==> config.mk <==
export PLATFORM = asap7
export DESIGN_NAME = reu_dma_regs
export DESIGN_NICKNAME = d
export VERILOG_FILES = /design/src/rtl/reu_pkg.sv /design/src/rtl/reu_counter.sv /design/src/rtl/reu_dma_regs.sv
export SDC_FILE = /design/constraint.sdc
export NUM_CORES = 1
export LEC_CHECK = 0
export ABC_AREA = 1
export BUFFER_PORTS_ARGS = -buffer_cell BUFx2_ASAP7_75t_R
export CORE_ASPECT_RATIO = 0.6
export CORE_MARGIN = 1
export CORE_UTILIZATION = 66
export CORNER = WC
export DETAILED_ROUTE_END_ITERATION = 16
export PLACE_DENSITY = 0.88
export SLEW_MARGIN = 20
export SYNTH_ARGS = -nofsm -noshare
export SYNTH_HDL_FRONTEND = slang
export SYNTH_SLANG_ARGS = --single-unit
==> constraint.sdc <==
# times in ps, capacitances in fF
create_clock -name PHI2 -period 980 [get_ports PHI2]
set_clock_uncertainty 20 [all_clocks]
set_input_delay 196 -clock PHI2 [delete_from_list [all_inputs] [get_ports PHI2]]
set_output_delay 196 -clock PHI2 [all_outputs]
set_load 2 [all_outputs]
==> src/rtl/reu_pkg.sv <==
// reu_pkg: register indices and transfer-type encoding shared by the REU register block
package reu_pkg;
  localparam logic [4:0] REG_STATUS   = 5'h00;
  localparam logic [4:0] REG_CMD      = 5'h01;
  localparam logic [4:0] REG_CA_LO    = 5'h02;
  localparam logic [4:0] REG_CA_HI    = 5'h03;
  localparam logic [4:0] REG_REUA_LO  = 5'h04;
  localparam logic [4:0] REG_REUA_MID = 5'h05;
  localparam logic [4:0] REG_REUA_HI  = 5'h06;
  localparam logic [4:0] REG_LEN_LO   = 5'h07;
  localparam logic [4:0] REG_LEN_HI   = 5'h08;
  localparam logic [4:0] REG_IRQMASK  = 5'h09;
  localparam logic [4:0] REG_ADDRCTL  = 5'h0A;
  typedef enum logic [1:0] {STASH = 2'd0, FETCH = 2'd1, SWAP = 2'd2, VERIFY = 2'd3} xfer_type_e;
endpackage

==> src/rtl/reu_counter.sv <==
// reu_counter: byte-writable up/down counter with a shadow copy for autoload
module reu_counter #(
  parameter int W = 16,
  parameter bit DOWN = 1'b0,
  parameter logic [W-1:0] RST_VAL = '0,
  localparam int NB = (W + 7) / 8
) (
  input  logic          clk,
  input  logic          rst,
  input  logic [NB-1:0] i_we,
  input  logic [7:0]    i_wd,
  input  logic          i_reload,
  input  logic          i_step,
  output logic [W-1:0]  o_q
);
  logic [W-1:0] r_q, r_sh, w_mask, w_data;
  for (genvar b = 0; b < W; b++) begin : g_bit
    assign w_mask[b] = i_we[b/8];
    assign w_data[b] = i_wd[b%8];
  end
  // a byte write beats reload, reload beats step; writes also refresh the shadow
  always_ff @(negedge clk) begin
    if (rst) begin
      r_q  <= RST_VAL;
      r_sh <= RST_VAL;
    end else if (|i_we) begin
      r_q  <= (r_q & ~w_mask) | (w_data & w_mask);
      r_sh <= (r_sh & ~w_mask) | (w_data & w_mask);
    end else if (i_reload) r_q <= r_sh;
    else if (i_step) r_q <= DOWN ? r_q - 1'b1 : r_q + 1'b1;
  end
  assign o_q = r_q;
endmodule

==> src/rtl/reu_dma_regs.sv <==
// reu_dma_regs: REU DMA register file with address/length counters, status and interrupt
module reu_dma_regs
  import reu_pkg::*;
#(
  parameter int REUA_W = 19,
  parameter logic [3:0] VERSION = 4'h0,
  parameter logic SIZE_BIT = 1'b1
) (
  input  logic              PHI2,
  input  logic              Reset,
  input  logic              RegRD,
  input  logic              RegWR,
  input  logic [4:0]        A,
  input  logic [7:0]        WRD,
  output logic [7:0]        RDD,
  input  logic              NextCA,
  input  logic              NextREUA,
  input  logic              XferEnd,
  input  logic              VerifyErr,
  output logic              IRQ,
  output logic              Execute,
  output logic              FF00Decode,
  output logic [1:0]        XferType,
  output logic [15:0]       CAOut,
  output logic [REUA_W-1:0] REUAOut,
  output logic              Length1
);
  logic r_exec, r_auto, r_nff00, r_ie, r_eobm, r_vem, r_ip, r_eob, r_fault;
  logic [1:0] r_inc;
  xfer_type_e r_xfer;
  logic [1:0] w_ca_we, w_len_we;
  logic [2:0] w_reua_we;
  logic [15:0] w_len;
  logic [23:0] w_reua_ext;
  logic w_wr_cmd, w_clr, w_reload, w_set_ip;
  assign w_wr_cmd  = RegWR && A == REG_CMD;
  assign w_clr     = RegRD && A == REG_STATUS;
  assign w_reload  = XferEnd && r_auto;
  assign w_set_ip  = r_ie && ((XferEnd && r_eobm) || (VerifyErr && r_vem));
  assign w_ca_we   = {RegWR && A == REG_CA_HI, RegWR && A == REG_CA_LO};
  assign w_reua_we = {RegWR && A == REG_REUA_HI, RegWR && A == REG_REUA_MID, RegWR && A == REG_REUA_LO};
  assign w_len_we  = {RegWR && A == REG_LEN_HI, RegWR && A == REG_LEN_LO};
  // a CA write cancels the whole NextCA beat, so Length holds as well
  reu_counter #(.W(16), .DOWN(1'b0), .RST_VAL(16'h0000)) u_ca (
    .clk(PHI2), .rst(Reset), .i_we(w_ca_we), .i_wd(WRD), .i_reload(w_reload),
    .i_step(NextCA && !r_inc[1]), .o_q(CAOut)
  );
  reu_counter #(.W(REUA_W), .DOWN(1'b0), .RST_VAL('0)) u_reua (
    .clk(PHI2), .rst(Reset), .i_we(w_reua_we), .i_wd(WRD), .i_reload(w_reload),
    .i_step(NextREUA && !r_inc[0]), .o_q(REUAOut)
  );
  reu_counter #(.W(16), .DOWN(1'b1), .RST_VAL(16'hFFFF)) u_len (
    .clk(PHI2), .rst(Reset), .i_we(w_len_we), .i_wd(WRD), .i_reload(w_reload),
    .i_step(NextCA && !(|w_ca_we)), .o_q(w_len)
  );
  // command, mask and address-control registers
  always_ff @(negedge PHI2) begin
    if (Reset) begin
      r_exec  <= 1'b0;
      r_auto  <= 1'b0;
      r_nff00 <= 1'b1;
      r_xfer  <= STASH;
      r_ie    <= 1'b0;
      r_eobm  <= 1'b0;
      r_vem   <= 1'b0;
      r_inc   <= 2'b00;
    end else begin
      if (XferEnd || VerifyErr) r_exec <= 1'b0;
      else if (w_wr_cmd) r_exec <= WRD[7];
      if (w_wr_cmd) begin
        r_auto  <= WRD[5];
        r_nff00 <= WRD[4];
        r_xfer  <= xfer_type_e'(WRD[1:0]);
      end
      if (RegWR && A == REG_IRQMASK) {r_ie, r_eobm, r_vem} <= WRD[7:5];
      if (RegWR && A == REG_ADDRCTL) r_inc <= WRD[7:6];
    end
  end
  // status flags: a status read clears them and swallows any same-cycle event
  always_ff @(negedge PHI2) begin
    if (Reset || w_clr) begin
      r_ip    <= 1'b0;
      r_eob   <= 1'b0;
      r_fault <= 1'b0;
    end else begin
      r_ip    <= r_ip || w_set_ip;
      r_eob   <= r_eob || XferEnd;
      r_fault <= r_fault || VerifyErr;
    end
  end
  // combinational register read mux
  always_comb begin
    w_reua_ext = '1;
    w_reua_ext[REUA_W-1:0] = REUAOut;
    case (A)
      REG_STATUS:   RDD = {r_ip, r_eob, r_fault, SIZE_BIT, VERSION};
      REG_CMD:      RDD = {r_exec, 1'b1, r_auto, r_nff00, 2'b11, r_xfer};
      REG_CA_LO:    RDD = CAOut[7:0];
      REG_CA_HI:    RDD = CAOut[15:8];
      REG_REUA_LO:  RDD = w_reua_ext[7:0];
      REG_REUA_MID: RDD = w_reua_ext[15:8];
      REG_REUA_HI:  RDD = w_reua_ext[23:16];
      REG_LEN_LO:   RDD = w_len[7:0];
      REG_LEN_HI:   RDD = w_len[15:8];
      REG_IRQMASK:  RDD = {r_ie, r_eobm, r_vem, 5'b11111};
      REG_ADDRCTL:  RDD = {r_inc, 6'b111111};
      default:      RDD = 8'hFF;
    endcase
  end
  assign IRQ        = r_ip;
  assign Execute    = r_exec;
  assign FF00Decode = !r_nff00;
  assign XferType   = r_xfer;
  assign Length1    = w_len == 16'h0001;
endmodule

## After elaboration in Yosys (flattened, before gate mapping)

Cells that the tools add are included.

- Input port bits: 21
- Output and inout port bits: 49
- Flip-flop bits (word level): 115

- Muxes and demuxes: 10
- Add/sub/neg operators: 3
- Equal/unequal tests: 11
- Reduce and logical (&&, ||, !) cells: 36
- Bitwise gates (word level): 18

Operators with widths:

| operator | number |
|---|---|
| 16-bit bitwise AND | 6 |
| 16-bit 2-to-1 mux | 6 |
| 8-bit case mux with 11 select lines | 1 |
| 16-bit OR | 4 |
| 19-bit bitwise AND | 3 |
| 19-bit 2-to-1 mux | 3 |
| 19-bit OR | 2 |
| 16-bit inverter | 2 |
| 5-bit by 3-bit equality test with 1-bit output (second input constant) | 4 |
| 19-bit by 1-bit adder with 19-bit output (second input constant) | 1 |
| 19-bit inverter | 1 |
| 1-bit logical AND | 18 |
| 16-bit by 1-bit adder with 16-bit output (second input constant) | 1 |
| 16-bit by 1-bit equality test with 1-bit output (second input constant) | 1 |
| 16-bit by 1-bit subtractor with 16-bit output (second input constant) | 1 |
| 5-bit by 4-bit equality test with 1-bit output (second input constant) | 3 |
| 5-bit by 2-bit equality test with 1-bit output (second input constant) | 2 |
| 3-bit nonzero test | 3 |
| 1-bit logical OR | 6 |
| 2-bit OR reduction | 3 |
| 5-bit by 1-bit equality test with 1-bit output (second input constant) | 1 |
| 5-bit logical NOT | 1 |
| 1-bit logical NOT | 4 |
| 3-bit OR reduction | 1 |

## Depth between registers and ports, before layout

- Depth in word-level cells: 8
- Depth in mapped cells: 11
- Depth with buffers taken out: 11

## By module

From an unflattened synthesis, not the netlist that was laid out.

- Cells, all modules: 1078
- Area total of the unflattened synthesis: 125.257 um^2

Modules (own cells, without submodules):

| module | cells each | area an instance (um^2) | sequential area each (um^2) | times used |
|---|---|---|---|---|
| reu_counter (u_reua) | 307 | 36.727 | 11.081 | 1 |
| reu_counter (u_ca) | 271 | 31.434 | 9.331 | 1 |
| reu_counter (u_len) | 246 | 29.699 | 9.331 | 1 |
| reu_dma_regs | 254 | 27.396 | 3.791 | 1 |

==> results.md <==
- Gate power share: about a quarter
- Slew at the pin closest to its max-slew limit: between 150 and 200 ps
- Top delay family on crit path: simple AND/OR/NAND/NOR gates
- CTS root buf: BUFx4
- Drt total wl: 4.08 mm
- Fin cells: ~1,400
- Hold/Removal Path Class: flop to flop
- CP arrival: 902 ps
- CTS Buf Count: 17
- Post-Syn Area: ~120 um2
- Fill cells: 550
- Number of global-route vias before repair: around 10,000
- Fraction of layout cells with a size suffix above 1: 43.8%
- Layout area overhead: 30.6%
- Total Nets Final: 1,352
- Drt via density: about 8.3
- Initial Util: 67.0%
- Core box area: ~180 um2
- RSZ-0062 raised after global routing: yes
- Setup crit end kind: output port
- Slew margin rel.: a little under half
- Worst setup margin: -138 ps
- H-tree depth: 4
- Clock Pin Slew Worst Setup and Hold Paths: roughly 22 ps
- Slew Limit Fails: 0
- Reg-to-reg endpoint: u_len.o_q[13]$_SDFFE_NP1P_
- Max VDD drop: 0.00112 V
- Async SR Flop Fraction: 0%
- Synth Net Count: 1,036
- Post-synth top flop: DFFLQNx1
- Buf+Inv Stages, Crit Path: 2
- Yosys top cell by area: DFFLQNx1
- Dpl hpwl: 2.51 mm
- Remaining DRCs: 0
- Final hold viol count: 0
- Initial DRC count: ~310
- Multi-input logic area: roughly 76 um2
- # setup viols final: between 40 and 50
- Adder-Cell Fraction of Synth Area: 0%
- Die Area: about 240 um2
- Post-synthesis xor/xnor area fraction: ~2.2%
- WP data required: 764 ps
- Critical Path Max Stage Delay: between 90 and 100 ps
- Routability cong.: 0.652
- Switching pwr: 0.103 mW
- Max-cap violations: 0
- Input/output buffers: between 60 and 70
- Clk Latency, worst-skew pair: around 130 ps
- Num rows: 38
- Pwr Density: about 2200 mW/mm2
- Simple-gate share of the synthesized area: a little under 30%
- Worst setup path startpoint: XferType[0]$_SDFFE_NP0P_
- CP Depth: 6
- Remaining antenna violation count: 0
- FF-to-FF path depth: 10
- Num ports: 70
- Pre-antenna DRT Iters: 4
- GRT Util Overall: about a fifth
- Synth top cells by count: 137 x NOR2x1, 115 x DFFLQNx1, 113 x INVx1, 92 x AOI21x1, 91 x NAND2x1
- CTS max path bufs: 2
- Outcome: finished, violations left
- Critical path's slowest cell: DFFLQNx1
- Design area: ~160 um2
- Final Power: 0.348 mW
- Critical path fanouts, max: 2
- Util after Layout: 87.6%
- Vias: 11,800
- Pint: approximately 0.24 mW
- Grt ovf: 0
- Worst path cell trace: INVx1 -> AND3x1 -> OR3x1 -> NOR2x1 -> NAND2x1 -> BUFx3
- Placed cells: 1,300
- Violated checks: setup timing
- Kind of critical path: flop to output port
- Reg2Reg Setup Slack: 421 ps
- Synth unique cells: 38
- Synthesized instance count: roughly 1,000
- Clock group share of total power: between 30% and 40%
- Critical path startpoint category: flop
- Register area: between 30 and 40 um2
- Top area cells in the synthesized netlist: DFFLQNx1 28%, NOR2x1 10%, AOI21x1 9.0%
- Top cell type's share of synthesized area: between 20 and 30%
- Pin count of the biggest net entering global routing: 50
- Sequential element share of the synthesized area: 28.2%
- Antenna Cells: 0
- Largest family of logic cells by synthesized area: compound AO/OA/AOI/OAI gates
- CTS tree: built
- Clock Sinks: between 100 and 150
- Die span in x: between 15 and 20 um
- Die height: roughly 12 um
- Switching part of the total: ~30%
- Wire length of the first global-routing pass: between 5 and 6 mm
- Seq pwr share: around a third
- Critical path endpoint: RDD[0]
- Leak pwr: between 2000 and 2500 nW
- Post-Syn Area per Cell: about 0.12 um2
- WL/cell: 2.87 um
- Yosys warns: 1
- R2R Path Start: u_len.o_q[1]$_SDFFE_NP1P_
- Count leader, synth: NOR2x1
- Area fraction in compound gates after synthesis: 32.1%
- Placed inst area: ~140 um2
- Number of synthesized register bits: ~120
[what timing repair did]
item,4_1_cts,5_1_grt
pin swaps,15,7
setup buffers,48,59
endpoints found under the setup margin,48,49
resized for setup,186,44
hold buffers,0,0
[power by group through the flow]
stage	Sequential, mW	Clock, mW	Combinational [mW]
4_1_cts	0.119	0.133	0.0839
3_5_place_dp	0.122	0	0.0729
6_report	0.119	0.137	0.0917
3_3_place_gp	0.122	0	0.0718
5_1_grt	0.119	0.139	0.0937
2_1_floorplan	0.123	0	0.0497
[area by class of cell]
class | instances | share of cell area, %
Clock buffer | 27 | 3.30
Clock inverter | 5 | 0.235
Inverter | 121 | 4.25
Multi-Input combinational cell | 722 | 48.7
Sequential cell | 115 | 21.6
Tap cell | 76 | 1.43
Timing Repair Buffer | 354 | 20.4
[logic make-up after synthesis]
family	after synthesis
AOI/OAI and AO/OA	343
DFF	115
buffers and inverters	178
and+or+nand+nor	363
xor gates and xnor gates	16
[flip-flops by register name, summed over array words and instances, names as in the netlist]
register / flops
r_ie: 1
r_fault: 1
u_len.o_q: 16
r_vem: 1
Execute: 1
r_inc: 2
r_nff00: 1
u_reua.r_sh: 19
r_eob: 1
u_len.r_sh: 16
XferType: 2
u_ca.r_sh: 16
r_eobm: 1
r_auto: 1
u_reua.o_q: 19
u_ca.o_q: 16
IRQ: 1
[cells in the final DEF, fill, tap and decap left out, types with 22 or more instances in the layout]
cell type / instances
OR3x1: 22
BUFx2: 233
NOR2x1: 133
OA21x2: 60
INVx1: 68
AO21x1: 81
BUFx3: 52
DFFLQNx1: 115
NAND2x1: 86
AOI21x1: 92
OAI21x1: 66
AND3x1: 43
INVx2: 35
AND2x2: 25
BUFx6f: 71
[routing by layer]
layer	track usage [%]	routed length, um
M4	10.0	798
M5	3.95	158
M6	0	26
M7	0	12
M2	41.7	1160
M3	37.8	1930
[stage by stage]
stage | worst slack (ps) | hold slack [ps] | TNS [ps]
2_1_floorplan | -99.5 | 78.3 | -2634
3_3_place_gp | -105 | 91.0 | -7768
3_5_place_dp | -113 | 90.2 | -8659
4_1_cts | -128 | 90.7 | -2260
5_1_grt | -145 | 95.1 | -2952
6_report | -138 | 90.6 | -2612
[tightest hold or removal path, delay by kind of cell (launching register included)]
family	cells	cell delay (ps)
flops	1	90
simple gates	2	41
[worst min path at each step]
stage / from / to / slack (ps) / cells after the start
3_3_place_gp: u_len.r_sh[11]$_SDFFE_NP1P_ / u_len.r_sh[11]$_SDFFE_NP1P_ / 91 / 2
6_report: u_len.r_sh[11]$_SDFFE_NP1P_ / u_len.r_sh[11]$_SDFFE_NP1P_ / 91 / 2
5_1_grt: u_len.r_sh[11]$_SDFFE_NP1P_ / u_len.r_sh[11]$_SDFFE_NP1P_ / 95 / 2
4_1_cts: u_len.r_sh[11]$_SDFFE_NP1P_ / u_len.r_sh[11]$_SDFFE_NP1P_ / 91 / 2
2_1_floorplan: u_len.o_q[0]$_SDFFE_NP1P_ / u_len.o_q[0]$_SDFFE_NP1P_ / 78 / 1
3_5_place_dp: u_len.r_sh[11]$_SDFFE_NP1P_ / u_len.r_sh[11]$_SDFFE_NP1P_ / 90 / 2
No activity file was read; power rests on OpenSTA's default activity.
